**src/rtl/vc_sched_pkg.sv**
```systemverilog
// ============================================================================
// Module      : vc_sched_pkg
// Description : Shared constants, state encoding and class-field decode for
//               the VC round-robin scheduler.
// Revision    : 1.0 - initial release
// ============================================================================
`default_nettype none

package vc_sched_pkg;

    localparam int NUM_VC      = 4;
    localparam int DFLT_DATA_W = 10;
    localparam int CLASS_W     = 2;
    localparam int CLASS_MSB   = DFLT_DATA_W - 1;
    localparam int CLASS_LSB   = DFLT_DATA_W - CLASS_W;

    localparam logic [0:0] IDLE  = 1'b0;
    localparam logic [0:0] BURST = 1'b1;

    // The class field always occupies the top two bits of a word, whatever
    // the word width; callers zero-extend the word to 32 bits first.
    function automatic logic [1:0] dest_of(input logic [31:0] word, input int width);
        return 2'(word >> (width - CLASS_W));
    endfunction

endpackage

`default_nettype wire

```
**src/rtl/rr_pick.sv**
```systemverilog
// ============================================================================
// Module      : rr_pick
// Description : Combinational rotating priority encoder; the request at
//               index 'start' has highest priority, then start+1, ... mod 4.
// Revision    : 1.0 - initial release
// ============================================================================
`default_nettype none

module rr_pick
    import vc_sched_pkg::*;
(
    input  logic [NUM_VC-1:0] req,
    input  logic [1:0]        start,
    output logic [1:0]        gnt_idx,
    output logic              gnt_vld
);

    logic [1:0] w_idx;

    // Walk from the farthest position to the nearest so the nearest wins.
    always_comb begin
        gnt_idx = '0;
        gnt_vld = 1'b0;
        w_idx   = '0;
        for (int k = NUM_VC - 1; k >= 0; k--) begin
            w_idx = start + 2'(k);
            if (req[w_idx]) begin
                gnt_idx = w_idx;
                gnt_vld = 1'b1;
            end
        end
    end

endmodule

`default_nettype wire

```
**src/rtl/vc_rr_scheduler.sv**
```systemverilog
// ============================================================================
// Module      : vc_rr_scheduler
// Description : Burst-bounded round-robin scheduler from 4 FWFT source VC
//               FIFOs to 4 destination VC FIFOs, routed by class field.
//               Optional per-source grant counters: VC_SCHED_GRANT_CNT_EN.
// Revision    : 1.0 - initial release
// ============================================================================
`default_nettype none

module vc_rr_scheduler
    import vc_sched_pkg::*;
#(
    parameter int DATA_W    = 10,
    parameter int MAX_BURST = 4
) (
    input  logic                     clk,
    input  logic                     reset,
    input  logic [NUM_VC*DATA_W-1:0] data_in,
    input  logic [NUM_VC-1:0]        empty,
    input  logic [NUM_VC-1:0]        almost_full,
    output logic [NUM_VC-1:0]        rd,
    output logic [NUM_VC*DATA_W-1:0] data_out,
    output logic [NUM_VC-1:0]        wr,
    output logic [1:0]               grant_src,
    output logic                     busy
`ifdef VC_SCHED_GRANT_CNT_EN
    ,
    output logic [NUM_VC*16-1:0]     grant_cnt
`endif
);

    localparam logic [3:0] c_MAX_BURST = 4'(MAX_BURST);

    logic [DATA_W-1:0]        w_head [NUM_VC];
    logic [1:0]               w_dest [NUM_VC];
    logic [NUM_VC-1:0]        w_elig;

    logic [0:0]               r_state;
    logic [0:0]               w_state_nxt;
    logic [1:0]               r_owner;
    logic [1:0]               w_owner_nxt;
    logic [1:0]               r_rr_ptr;
    logic [1:0]               w_rr_ptr_nxt;
    logic [3:0]               r_burst_cnt;
    logic [3:0]               w_burst_cnt_nxt;

    logic                     w_gnt;
    logic [1:0]               w_gnt_idx;
    logic [1:0]               w_gnt_dest;
    logic [1:0]               w_start;
    logic [1:0]               w_pick_idx;
    logic                     w_pick_vld;

    logic [NUM_VC*DATA_W-1:0] r_data_out;
    logic [NUM_VC-1:0]        r_wr;
    logic [1:0]               r_grant_src;
    logic                     r_busy;

    for (genvar i = 0; i < NUM_VC; i++) begin : g_src
        assign w_head[i] = data_in[i*DATA_W +: DATA_W];
        assign w_dest[i] = dest_of(32'(w_head[i]), DATA_W);
        assign w_elig[i] = !empty[i] && !almost_full[w_dest[i]];
    end

    // When a burst ends the old owner is searched last.
    assign w_start = (r_state == IDLE) ? r_rr_ptr : r_owner + 2'd1;

    rr_pick u_rr_pick (
        .req     (w_elig),
        .start   (w_start),
        .gnt_idx (w_pick_idx),
        .gnt_vld (w_pick_vld)
    );

    always_ff @(posedge clk) begin
        if (reset) begin
            r_state     <= IDLE;
            r_owner     <= '0;
            r_rr_ptr    <= '0;
            r_burst_cnt <= '0;
        end else begin
            r_state     <= w_state_nxt;
            r_owner     <= w_owner_nxt;
            r_rr_ptr    <= w_rr_ptr_nxt;
            r_burst_cnt <= w_burst_cnt_nxt;
        end
    end

    always_comb begin
        w_state_nxt     = r_state;
        w_owner_nxt     = r_owner;
        w_rr_ptr_nxt    = r_rr_ptr;
        w_burst_cnt_nxt = r_burst_cnt;
        w_gnt           = 1'b0;
        w_gnt_idx       = r_owner;
        case (r_state)
            IDLE: begin
                if (w_pick_vld) begin
                    w_gnt           = 1'b1;
                    w_gnt_idx       = w_pick_idx;
                    w_owner_nxt     = w_pick_idx;
                    w_burst_cnt_nxt = 4'd1;
                    w_state_nxt     = BURST;
                end
            end
            BURST: begin
                if (w_elig[r_owner] && (r_burst_cnt < c_MAX_BURST)) begin
                    w_gnt           = 1'b1;
                    w_gnt_idx       = r_owner;
                    w_burst_cnt_nxt = r_burst_cnt + 4'd1;
                end else begin
                    w_rr_ptr_nxt = r_owner + 2'd1;
                    if (w_pick_vld) begin
                        w_gnt           = 1'b1;
                        w_gnt_idx       = w_pick_idx;
                        w_owner_nxt     = w_pick_idx;
                        w_burst_cnt_nxt = 4'd1;
                    end else begin
                        w_state_nxt     = IDLE;
                    end
                end
            end
            default: w_state_nxt = IDLE;
        endcase
    end

    assign w_gnt_dest = w_dest[w_gnt_idx];

    always_comb begin
        rd = '0;
        if (w_gnt && !reset) begin
            rd = NUM_VC'(1) << w_gnt_idx;
        end
    end

    always_ff @(posedge clk) begin
        if (reset) begin
            r_wr        <= '0;
            r_data_out  <= '0;
            r_grant_src <= '0;
            r_busy      <= 1'b0;
        end else begin
            r_wr   <= '0;
            r_busy <= (w_state_nxt == BURST);
            if (w_gnt) begin
                r_wr[w_gnt_dest]                         <= 1'b1;
                r_data_out[w_gnt_dest*DATA_W +: DATA_W]  <= w_head[w_gnt_idx];
                r_grant_src                              <= w_gnt_idx;
            end
        end
    end

    assign wr        = r_wr;
    assign data_out  = r_data_out;
    assign grant_src = r_grant_src;
    assign busy      = r_busy;

`ifdef VC_SCHED_GRANT_CNT_EN
    logic [15:0] r_grant_cnt [NUM_VC];

    for (genvar i = 0; i < NUM_VC; i++) begin : g_gcnt
        always_ff @(posedge clk) begin
            if (reset) begin
                r_grant_cnt[i] <= '0;
            end else if (rd[i] && (r_grant_cnt[i] != 16'hFFFF)) begin
                r_grant_cnt[i] <= r_grant_cnt[i] + 16'd1;
            end
        end
        assign grant_cnt[i*16 +: 16] = r_grant_cnt[i];
    end
`endif

endmodule

`default_nettype wire

```
**config.mk**
```make
export PLATFORM = ihp-sg13g2
export DESIGN_NAME = vc_rr_scheduler
export DESIGN_NICKNAME = d
export VERILOG_FILES = /design/src/rtl/vc_sched_pkg.sv /design/src/rtl/rr_pick.sv /design/src/rtl/vc_rr_scheduler.sv
export SDC_FILE = /design/constraint.sdc
export NUM_CORES = 1
export LEC_CHECK = 0
export ABC_AREA = 1
export BUFFER_PORTS_ARGS = -buffer_cell sg13g2_buf_2
export CORE_UTILIZATION = 45
export DETAILED_ROUTE_END_ITERATION = 8
export PLACE_DENSITY = 0.71
export SLEW_MARGIN = 20
export SYNTH_ARGS = -nofsm -noshare
export SYNTH_HDL_FRONTEND = slang
export SYNTH_HIERARCHICAL = 1
export SYNTH_SLANG_ARGS = --single-unit
```
**constraint.sdc**
```tcl
create_clock -name clk -period 6.4 [get_ports clk]
set_input_delay 0.32 -clock clk [delete_from_list [all_inputs] [get_ports clk]]
set_output_delay 0.32 -clock clk [all_outputs]
set_load 0.02 [all_outputs]
```
**ihp-sg13g2_excerpts/config.mk**
```make
# Excerpt of ihp-sg13g2/config.mk
# The design's config.mk overrides what is set with ?=.
export DONT_USE_CELLS += \
sg13g2_lgcp_1 \
sg13g2_sighold \
sg13g2_slgcp_1 \
sg13g2_dfrbp_2
export MIN_ROUTING_LAYER    ?= Metal2
export MAX_ROUTING_LAYER    ?= Metal5
```
**ihp-sg13g2_excerpts/tech.lef**
```lef
# Excerpt of ihp-sg13g2/lef/sg13g2_tech.lef
LAYER Metal2
  TYPE ROUTING ;
  DIRECTION VERTICAL ;
  PITCH 0.48 ;
  WIDTH 0.20 ;
END Metal2
LAYER Metal3
  TYPE ROUTING ;
  DIRECTION HORIZONTAL ;
  PITCH 0.42 ;
  WIDTH 0.20 ;
END Metal3
LAYER Metal4
  TYPE ROUTING ;
  DIRECTION VERTICAL ;
  PITCH 0.48 ;
  WIDTH 0.20 ;
END Metal4
LAYER Metal5
  TYPE ROUTING ;
  DIRECTION HORIZONTAL ;
  PITCH 0.42 ;
  WIDTH 0.20 ;
END Metal5
# Excerpt of ihp-sg13g2/lef/sg13g2_stdcell.lef
SITE CoreSite
  CLASS CORE ;
  SIZE 0.48 BY 3.78 ;
END CoreSite
```
**ihp-sg13g2_excerpts/setRC.tcl**
```tcl
# Excerpt of ihp-sg13g2/setRC.tcl
# Resistance in kohm and capacitance in pF, per um of wire. Final timing uses extracted values instead.
set_layer_rc -layer Metal2 -resistance 2.53519E-03 -capacitance 1.69121E-04
set_layer_rc -layer Metal3 -resistance 1.54329E-03 -capacitance 1.82832E-04
set_layer_rc -layer Metal4 -resistance 6.31424E-04 -capacitance 1.66454E-04
set_layer_rc -layer Metal5 -resistance 6.84051E-04 -capacitance 8.57431E-05
set_wire_rc -signal -resistance 2.07259E-03 -capacitance 1.73072E-04
set_wire_rc -clock -resistance 2.48603E-03 -capacitance 1.44812E-04
```
**ihp-sg13g2_excerpts/cells.lib**
```liberty
/* Excerpt of the cell library that the flow read, with its values unchanged. Cells: for some kinds
   of gate, the type with the most instances after synthesis of the first run. It also covers part
   of the worst setup path after synthesis of the first run. Some of that path's arcs have their
   delay table, with only the index points near the path's slews and loads. Everything else is left
   out. */
/* ihp-sg13g2/lib/sg13g2_stdcell_typ_1p20V_25C.lib */
library (sg13g2_stdcell_typ_1p20V_25C) {
  delay_model : table_lookup;
  capacitive_load_unit (1,pf);
  leakage_power_unit : "1pW";
  time_unit : "1ns";
  voltage_unit : "1V";
  input_threshold_pct_fall : 50;
  input_threshold_pct_rise : 50;
  nom_temperature : 25;
  nom_voltage : 1.2;
  output_threshold_pct_fall : 50;
  output_threshold_pct_rise : 50;
  slew_lower_threshold_pct_fall : 20;
  slew_lower_threshold_pct_rise : 20;
  slew_upper_threshold_pct_fall : 80;
  slew_upper_threshold_pct_rise : 80;
  operating_conditions (sg13g2_stdcell_typ_1p20V_25C) {
    process : 1;
    temperature : 25;
    voltage : 1.2;
  }
  lu_table_template (TIMING_DELAY_7x7ds1) {
    variable_1 : input_net_transition;
    variable_2 : total_output_net_capacitance;
  }
  cell (sg13g2_buf_16) {
    area : 45.36;
    pin (X) {
      direction : "output";
      function : "A";
      max_capacitance : 4.8;
      timing () {
        related_pin : "A";
        timing_sense : positive_unate;
        timing_type : combinational;
        cell_rise (TIMING_DELAY_7x7ds1) {
          index_1 ("0.0966, 0.174, 0.3294");
          index_2 ("0.001, 0.3744");
          values ( \
            "0.09361, 0.168776", \
            "0.118026, 0.195208", \
            "0.153532, 0.234971" \
          );
        }
      }
    }
    pin (A) {
      direction : "input";
      capacitance : 0.0170499;
    }
  }
  cell (sg13g2_dfrbpq_1) {
    area : 48.9888;
    cell_leakage_power : 510.516;
    pin (Q) {
      direction : "output";
      function : "IQ";
      max_capacitance : 0.3;
      timing () {
        related_pin : "CLK";
        timing_sense : non_unate;
        timing_type : rising_edge;
        cell_rise (TIMING_DELAY_7x7ds1) {
          index_1 ("0.0186, 0.0966");
          index_2 ("0.0234, 0.039");
          values ( \
            "0.221556, 0.264872", \
            "0.259702, 0.303134" \
          );
        }
      }
    }
    pin (CLK) {
      direction : "input";
      capacitance : 0.00276968;
    }
    pin (D) {
      direction : "input";
      capacitance : 0.00141962;
    }
    pin (RESET_B) {
      direction : "input";
      capacitance : 0.00508666;
    }
    ff (IQ,IQN) {
      clear : "RESET_B'";
      clocked_on : "CLK";
      next_state : "D";
    }
  }
  cell (sg13g2_inv_1) {
    area : 5.4432;
    cell_leakage_power : 63.0032;
    pin (Y) {
      direction : "output";
      function : "!(A)";
      max_capacitance : 0.3;
    }
    pin (A) {
      direction : "input";
      capacitance : 0.00286745;
    }
  }
  cell (sg13g2_inv_4) {
    area : 10.8864;
    pin (Y) {
      direction : "output";
      function : "!(A)";
      max_capacitance : 1.2;
      timing () {
        related_pin : "A";
        timing_sense : negative_unate;
        timing_type : combinational;
        cell_fall (TIMING_DELAY_7x7ds1) {
          index_1 ("0.0186, 0.0966");
          index_2 ("0.001, 0.0936");
          values ( \
            "0.0162646, 0.0721143", \
            "0.0319803, 0.117677" \
          );
        }
      }
    }
    pin (A) {
      direction : "input";
      capacitance : 0.0112211;
    }
  }
  cell (sg13g2_nand2_1) {
    area : 7.2576;
    cell_leakage_power : 81.2456;
    pin (Y) {
      direction : "output";
      function : "!(A*B)";
      max_capacitance : 0.3;
    }
    pin (A) {
      direction : "input";
      capacitance : 0.00288593;
    }
    pin (B) {
      direction : "input";
      capacitance : 0.00297812;
    }
  }
  cell (sg13g2_nand2_2) {
    area : 10.8864;
    pin (Y) {
      direction : "output";
      function : "!(A*B)";
      max_capacitance : 0.6;
      timing () {
        related_pin : "B";
        timing_sense : negative_unate;
        timing_type : combinational;
        cell_fall (TIMING_DELAY_7x7ds1) {
          index_1 ("0.0186, 0.0966");
          index_2 ("0.001, 0.0468");
          values ( \
            "0.0335398, 0.133185", \
            "0.0573555, 0.170153" \
          );
        }
      }
    }
    pin (A) {
      direction : "input";
      capacitance : 0.00559162;
    }
    pin (B) {
      direction : "input";
      capacitance : 0.00571313;
    }
  }
  cell (sg13g2_nor2_1) {
    area : 7.2576;
    cell_leakage_power : 82.9235;
    pin (Y) {
      direction : "output";
      function : "!(A+B)";
      max_capacitance : 0.3;
    }
    pin (A) {
      direction : "input";
      capacitance : 0.00304068;
    }
    pin (B) {
      direction : "input";
      capacitance : 0.00291906;
    }
  }
  cell (sg13g2_nor2_2) {
    area : 10.8864;
    pin (Y) {
      direction : "output";
      function : "!(A+B)";
      max_capacitance : 0.3;
      timing () {
        related_pin : "B";
        timing_sense : negative_unate;
        timing_type : combinational;
        cell_rise (TIMING_DELAY_7x7ds1) {
          index_1 ("0.0966, 0.174");
          index_2 ("0.001, 0.0234, 0.039");
          values ( \
            "0.0515849, 0.133242, 0.179925", \
            "0.062146, 0.161613, 0.212425" \
          );
        }
      }
    }
    pin (A) {
      direction : "input";
      capacitance : 0.00580332;
    }
    pin (B) {
      direction : "input";
      capacitance : 0.00560432;
    }
  }
}
```
## Word-level counts from Yosys, hierarchy flattened

Cells that the tools add are included.

| storage, ports and cells | value |
|---|---|
| bits in registers | 55 |
| input bits | 50 |
| output and inout bits | 51 |
| logic and storage cells | 98 |

| operators by class | value |
|---|---|
| $add $sub $neg | 6 |
| multiply operators | 1 |
| order comparisons | 13 |
| shift operators | 3 |
| multiplexer cells | 46 |
| bitwise operators | 4 |
| reductions and logical operators | 18 |

Operator list:

| cell | count |
|---|---|
| $bwmux W40 | 1 |
| $shift A10 B34 Y40 const A | 1 |
| $shiftx A10 B34 Y40 | 1 |
| $neg A6 Y34 | 1 |
| $lt A2 B3 Y1 const B | 10 |
| $bmux W10 S2 | 1 |
| $mux W10 | 2 |
| $bmux W1 S2 | 9 |
| $mux W2 | 9 |
| $mux W1 | 16 |
| $mux W4 | 3 |
| $logic_not A1 Y1 | 9 |
| $pmux W4 S2 | 1 |
| $logic_and A1 B1 Y1 | 7 |
| $mul A2 B3 Y5 const B | 1 |
| $add A2 B1 Y2 const B | 2 |
| $add A2 B2 Y2 const B | 2 |
| $add A4 B1 Y4 const B | 1 |
| $bmux W2 S2 | 1 |
| $lt A4 B3 Y1 const B | 1 |
| $pmux W2 S2 | 1 |
| $shl A1 B2 Y4 const A | 1 |
| $ge A3 B3 Y1 const B | 1 |
| $not A1 Y1 | 3 |
| other kinds (6) | 6 |

## Depth between registers and ports, before layout

Gate-level depths: netlist of the first run.

| logic depth | value |
|---|---|
| word-level depth | 21 |
| gate-level depth with buffers | 27 |
| gate-level depth less buffers | 25 |

## Hierarchy

The synthesis of the first run kept the hierarchy.

Modules (own cells, without submodules):

| module | instances | cells each | area an instance (µm²) | seq. area each (µm²) |
|---|---|---|---|---|
| vc_rr_scheduler | 1 | 400 | 5341.6 | 2449.4 |
| rr_pick | 1 | 38 | 401.0 | 0.0 |

## Worst setup path before layout of the first run

Ideal clock, no wire load.

| path | value |
|---|---|
| path kind | register to register |
| from | register, netlist name busy |
| to | register r_data_out[12] (netlist: data_out[12]) |
| library setup time | 0.121 ns |
| data arrival time | 1.916 ns |
| data required time | 6.279 ns |
| slack | 4.363 ns |
| stages on the path, launching flop included | 20 |
| buffers on the path | 2 |
| period minus slack after synthesis | 2.037 ns |
| cells stage by stage | dfrbpq_1 > nor2_1 > a21oi_1 > buf_16 > inv_4 > nand2_1 > nand2_2 > nor2_1 > nand2_1 > nand3_1 > nand2_2 > nor2_2 > nand2_2 > nand2_2 > nor2_1 > nor2b_2 > buf_8 > nand2_2 > nand2b_2 > nor2b_1 |

RTL lines:

| item | RTL line | text |
|---|---|---|
| to (signal, indexed assignment) | vc_rr_scheduler.sv:147 | `r_data_out[w_gnt_dest*DATA_W +: DATA_W] <= w_head[w_gnt_idx];` |
| to (decl) | vc_rr_scheduler.sv:54 | `logic [NUM_VC*DATA_W-1:0] r_data_out;` |

## The excerpt's cells in the synthesized netlist of the first run

Instances and area:

| library cell | count | total area (µm²) |
|---|---|---|
| nand2_1 | 89 | 645.9 |
| nor2_1 | 57 | 413.7 |
| dfrbpq_1 | 50 | 2449.4 |
| inv_1 | 36 | 196.0 |
| nand2_2 | 20 | 217.7 |
| nor2_2 | 6 | 65.3 |
| inv_4 | 2 | 21.8 |
| buf_16 | 1 | 45.4 |
| types not in the excerpt (19) | 177 | 1687.4 |
| all cells | 438 | 5742.6 |

## Cell delays on the worst setup path before layout of the first run

Ideal clock, no wire load.

| launch | value |
|---|---|
| path kind | register to register |
| launch clock arrival | 0.0000 ns |

Arc by arc:

| library cell | arc | edges | input transition (ns) | fanout | load (pF) | cell delay (ns) |
|---|---|---|---|---|---|---|
| dfrbpq_1 | CLK to Q | rise to rise | 0.0000 | 7 | 0.0383 | 0.2538 |
| nor2_1 | B to Y | rise to fall | 0.1627 | 1 | 0.0028 | 0.0606 |
| a21oi_1 | B1 to Y | fall to rise | 0.0421 | 1 | 0.0173 | 0.1517 |
| buf_16 | A to X | rise to rise | 0.1698 | 9 | 0.0466 | 0.1261 |
| inv_4 | A to Y | rise to fall | 0.0325 | 4 | 0.0166 | 0.0294 |
| nand2_1 | A to Y | fall to rise | 0.0212 | 1 | 0.0057 | 0.0370 |
| nand2_2 | A to Y | rise to fall | 0.0467 | 3 | 0.0116 | 0.0602 |
| nor2_1 | A to Y | fall to rise | 0.0508 | 2 | 0.0061 | 0.0822 |
| nand2_1 | B to Y | rise to fall | 0.0723 | 8 | 0.0254 | 0.1619 |
| nand3_1 | B to Y | fall to rise | 0.1548 | 1 | 0.0060 | 0.0892 |
| nand2_2 | B to Y | rise to fall | 0.0739 | 9 | 0.0312 | 0.1222 |
| nor2_2 | B to Y | fall to rise | 0.1051 | 10 | 0.0320 | 0.1624 |
| nand2_2 | A to Y | rise to fall | 0.1545 | 1 | 0.0055 | 0.0712 |
| nand2_2 | A to Y | fall to rise | 0.0519 | 3 | 0.0117 | 0.0463 |
| nor2_1 | B to Y | rise to fall | 0.0479 | 1 | 0.0055 | 0.0422 |
| nor2b_2 | A to Y | fall to rise | 0.0371 | 1 | 0.0087 | 0.0591 |
| buf_8 | A to X | rise to rise | 0.0567 | 9 | 0.0315 | 0.0864 |
| nand2_2 | A to Y | rise to fall | 0.0308 | 10 | 0.0501 | 0.1419 |
| nand2b_2 | B to Y | fall to rise | 0.1566 | 1 | 0.0023 | 0.0487 |
| nor2b_1 | B_N to Y | rise to rise | 0.0399 | 1 | 0.0014 | 0.0834 |

| end of the path | value |
|---|---|
| data arrival time | 1.9160 ns |
| data required time | 6.2792 ns |
| slack | 4.3632 ns |

==> results of run 1 <==
-- Yosys cell counts --
master	n	area share, %
buf_4	2	0.51
nor2_1	57	7.2
nor4_1	1	0.19
inv_4	2	0.38
xor2_1	1	0.25
xnor2_1	1	0.25
inv_2	3	0.38
buf_16	1	0.79
nand2_2	20	3.8
nand2b_2	9	2.3
nor3_2	3	0.85
a21oi_1	34	5.4
nor2_2	6	1.1
tiehi	1	0.13
dfrbpq_1	50	43
nand2_1	89	11
nor2b_1	18	2.8
tielo	1	0.13
buf_2	5	0.79
inv_1	36	3.4
nor3_1	6	0.95
nand3_1	47	7.4
nand2b_1	11	1.7
buf_8	1	0.41
o21ai_1	20	3.2
nor2b_2	1	0.22
buf_1	12	1.5
-- layout make-up --
cell class	count	share of cell area (%)
multi-input cells	324	39.6
flip-flops and latches	50	34.5
clock buffers	9	1.84
clock inverters	6	0.460
repair buffers	120	14.7
tie cells	54	5.52
inverters	41	3.37
-- routing by layer --
| metal | up-vias | global-route usage, % | routed length, um |
|---|---|---|---|
| Metal4 | 0 | 0 | 294 |
| Metal3 | 49 | 13.7 | 6250 |
| Metal1 | 1697 | - | - |
| Metal5 | - | 0 | 0 |
| Metal2 | 1344 | 18.9 | 6200 |
-- final timing paths --
path                               end  cells after the start
max          data_out[14]$_SDFFE_PP0P_                     21
min          r_burst_cnt[2]$_SDFF_PP0_                      2
max reg2reg  data_out[14]$_SDFFE_PP0P_                     21
min reg2reg  r_burst_cnt[3]$_SDFF_PP0_                      2
-- stage by stage --
step	hold slack, ns	cells	utilization (%)	setup WS, ns	cell area (um^2)
floorplan	0.248	490	-	4.36	6120
global placement	0.258	589	56.3	3.77	6930
detailed placement	0.267	589	56.3	3.70	6930
CTS	0.250	604	57.6	3.69	7100
global route	0.252	604	57.6	3.32	7100
finish	0.268	604	57.6	3.66	7100
-- flip-flops by register name, summed over array words and instances (netlist names) --
name / cells
grant_src: 2
data_out: 35
r_burst_cnt: 4
r_rr_ptr: 2
busy: 1
r_owner: 2
wr: 4
-- kinds of logic (layout without fill, tap and decap cells) --
kind of cell / after synthesis / count (layout) / share of synthesized area [%]
buffers and inverters: 62 / 176 / 8.18
and+or+nand+nor: 268 / 268 / 39.9
xor gates and xnor gates: 2 / 2 / 0.506
AOI/OAI and AO/OA: 54 / 54 / 8.53
DFF: 50 / 50 / 42.7
other: 2 / 54 / 0.253
-- worst max-delay path, stage by stage, from the launching register on --
cell,delay [ns]
dfrbpq_1,0.26
nor2_1,0.06
a21oi_1,0.13
buf_1,0.23
inv_4,0.07
nand2_1,0.05
nand2_2,0.07
nor2_1,0.10
nand2_1,0.22
nand2_2,0.13
nand2_1,0.08
nand2_2,0.10
nor2_2,0.08
buf_1,0.14
nand2_1,0.06
nand2_1,0.07
nor2b_1,0.21
buf_1,0.20
buf_1,0.17
nand3_1,0.11
nand2_1,0.05
nor2b_1,0.03
==> impl_metrics.ini, run 1 <==
[logic_synthesis]
synthCells = 438
seq_area_frac_synth_pct = 42.7
synth.cell_area_mm2 = 0.00574
yosys_warnings = 4
synth_seq_cells = 50
ys_types = 27
syn_avg_cell_area_um2 = 13.1

[critical_path]
required_ns = 6.52
r2r_setup_slack_ns = 3.66
startpoint = busy$_SDFF_PP0_
crit_type = reg2reg
cp_max_fo = 8
crit_path_end_kind = register
cp.arrival_ns = 2.86
regToRegStartpoint = busy$_SDFF_PP0_
startpoint_type = register

[detailed_routing]
via_count = 3090
final_antenna_net_count = 0
viasPerCell = 5.12
wl_um = 12700
drc = 0
first_iter_violations = 174
dr.pass1.iters = 4
wl_per_cell_um = 21.1

[sta]
setup_viol = 0
slew_headroom_pct = 86.5
tns_ns = 0
tightest_slew_ns = 0.338
fin_crit_sh_pct = 42.8
rsz0062_at_grt = false
drv_fanout = 0
finalCriticalPeriod_ns = 2.74
timing.fmax_mhz = 365
hold_violations = 0
slew_violations = 0
skew_ns = 0.00899

[die]
io_pins = 101
taps = 0
rows = 29
die_area_mm2 = 0.0219
initial_core_util_pct = 46.6
die_h_um = 148
core-area_mm2 = 0.0123
die_w_um = 148

[clocking]
clock_path_buffers = 2
ctsHoldBuffers = 0
cts_root_buf = buf_4
h-tree-depth = 3
post-cts-setup-buffers = 0
path_clk_slew_ns = 0.05
ctsResizeCount = 0
cts_tree = built
clock_sinks = 50
numCtsBuffers = 9
clkLatencyLatePin_ns = 0.23

[global_route]
gr-total-overflow = 0
grt_pass1_vias = 3156
antenna_found_initial = 0
grt.total_usage_pct = 8.02
grt_start_max_net_pins = 9
grt_pass1_wl_um = 20000

[cells_and_area]
multi_input_area_mm2 = 0.00281
n_fill_cell = 744
mostFrequentLayoutCells = buf_2, nand2_1, nor2_1
regArea_mm2 = 0.00245
drive_above_1_share_pct = 24.7
fin_nets = 650
antenna_cells = 0
layout-area-overhead-vs-synth_pct = 23.6
layout_commonest_cell = buf_2

[place]
io_buffers = 96
hpwl_um = 10600
gp_congestion = 0.622

[worst_hold_path]
hold_start = reset
hold_path.class = in2reg

[flow_run]
maxCapViolations = 0

[outcome]
status = complete, no violations
Power of run 1 is left out: the tool's default activity adds up to more than one toggle a clock period on the data nets, which glitch-free logic cannot reach.
==> run 2: changes to the inputs <==
clock period = 2.7 ns   (was 6.4 ns; I/O delays follow)
==> impl_metrics.ini, run 2 (synthesis gave the netlist of run 1 again) <==
[critical_path]
cp_max_fo = 8
crit_path_end_kind = register
required_ns = 2.82
ff2ff_path_depth = 23
crit_type = reg2reg
r2r_setup_slack_ns = 0.30
startpoint_type = register
timing.rr.end = data_out[37]$_SDFFE_PP0P_
regToRegStartpoint = busy$_SDFF_PP0_
cp.arrival_ns = 2.52

[global_route]
grt_start_max_net_pins = 9
grt_most_used_layer = Metal2
grt_pass1_vias = 3234
grt.total_usage_pct = 8.02
gr-total-overflow = 0
metal2_usage_pct = 18.7
antenna_found_initial = 0
grt_use_metal3_pct = 13.8
grt_pass1_wl_um = 20100
grtUsagemetal4_pct = 0

[cells_and_area]
final_area_mm2 = 0.00716
largest_reg_flops = 35
layout-area-overhead-vs-synth_pct = 24.6
fin_nets = 656
mostFrequentLayoutCells = buf_2, nand2_1, nor2_1
antenna_cells = 0
layout_commonest_cell = buf_2
drive_above_1_share_pct = 25.1

[clocking]
clock_sinks = 50
clock_path_buffers = 2
path_clk_slew_ns = 0.05
h-tree-depth = 3
numCtsBuffers = 9
ctsHoldBuffers = 0
cts_root_buf = buf_4
clkLatencyLatePin_ns = 0.24
cts_tree = built

[detailed_routing]
viasPerCell = 5.06
via_count = 3085
drc = 0
wl_um = 12600
wl_per_cell_um = 20.7
dr.pass1.iters = 4
first_iter_violations = 144
final_antenna_net_count = 0

[die]
core-area_mm2 = 0.0123
rows = 29
die_w_um = 148
die_area_mm2 = 0.0219
initial_core_util_pct = 46.6
taps = 0
io_pins = 101
die_h_um = 148

[sta]
tightest_slew_ns = 0.309
fin_hold_ws_ns = 0.0774
setup_viol = 0
slew_violations = 0
timing.fmax_mhz = 416
fin_crit_sh_pct = 88.9
hold_violations = 0
slew_headroom_pct = 87.7
finalCriticalPeriod_ns = 2.40
drv_fanout = 0
skew_ns = 0.00751
tns_ns = 0

[place]
place_area_mm2 = 0.00698
gp_congestion = 0.607
io_buffers = 96
hpwl_um = 10500

[worst_hold_path]
hold_end = r_burst_cnt[2]$_SDFF_PP0_
hold_start = reset
hold_path.class = in2reg
whs_path_depth = 2

[outcome]
status = complete, no violations

[flow_run]
maxCapViolations = 0
run 2: cell count changes in the layout (fill, tap and decap cells not counted), sizes merged:
cell,before,now
buf,129,135
run 2: layer usage:
metal	wire (um)	part of all wire (%)
Metal2	6280	50
Metal3	6210	49
Metal5	0	0
Metal4	144	1.1
run 2: critical path: stages (launching register included):
cell      delay, ns
dfrbpq_1       0.27
nor2_1         0.07
a21oi_1        0.07
buf_2          0.14
buf_1          0.11
inv_4          0.04
nor2_2         0.06
nor2_1         0.06
nor2_1         0.11
inv_1          0.08
nand3_1        0.07
nand2_2        0.06
inv_1          0.04
nand3_1        0.10
nand2_2        0.12
nand3_1        0.09
nand2_1        0.09
nor2_1         0.06
nor2b_2        0.11
buf_1          0.18
buf_1          0.18
nand3_1        0.11
nand2_1        0.05
nor2b_1        0.03
run 2: what timing repair did:
item | in CTS | in global routing
endpoints found under the setup margin | 0 | 14
setup buffers | 0 | 0
gates resized for setup | 0 | 3
run 2: how the worst max path moves through the flow:
stage	startpoint	to	slack, ns	cells past startpoint
after global placement	busy$_SDFF_PP0_	data_out[12]$_SDFFE_PP0P_	0.30	21
after CTS	r_owner[0]$_SDFF_PP0_	data_out[10]$_SDFFE_PP0P_	0.20	23
after global routing	busy$_SDFF_PP0_	data_out[37]$_SDFFE_PP0P_	-0.002	21
after detailed placement	r_owner[0]$_SDFF_PP0_	data_out[10]$_SDFFE_PP0P_	0.22	23
after floorplan	busy$_SDFF_PP0_	data_out[12]$_SDFFE_PP0P_	0.66	19
final	busy$_SDFF_PP0_	data_out[37]$_SDFFE_PP0P_	0.30	23
run 2: area by class of cell:
class	count	area, um^2
Fill cell	725	5160
Multi-Input combinational cell	324	2820
Sequential cell	50	2450
Timing Repair Buffer	126	1090
Tie cell	54	392
Inverter	41	240
Clock buffer	9	131
Clock inverter	6	32.7
run 2: stage by stage:
step,utilization (%),cells,setup WS (ns)
detailed placement,56.7,595,0.215
global placement,56.7,595,0.296
CTS,58.0,610,0.203
global route,58.1,610,-0.00228
floorplan,-,490,0.663
finish,58.1,610,0.298
Power of run 2 is left out for the same reason.
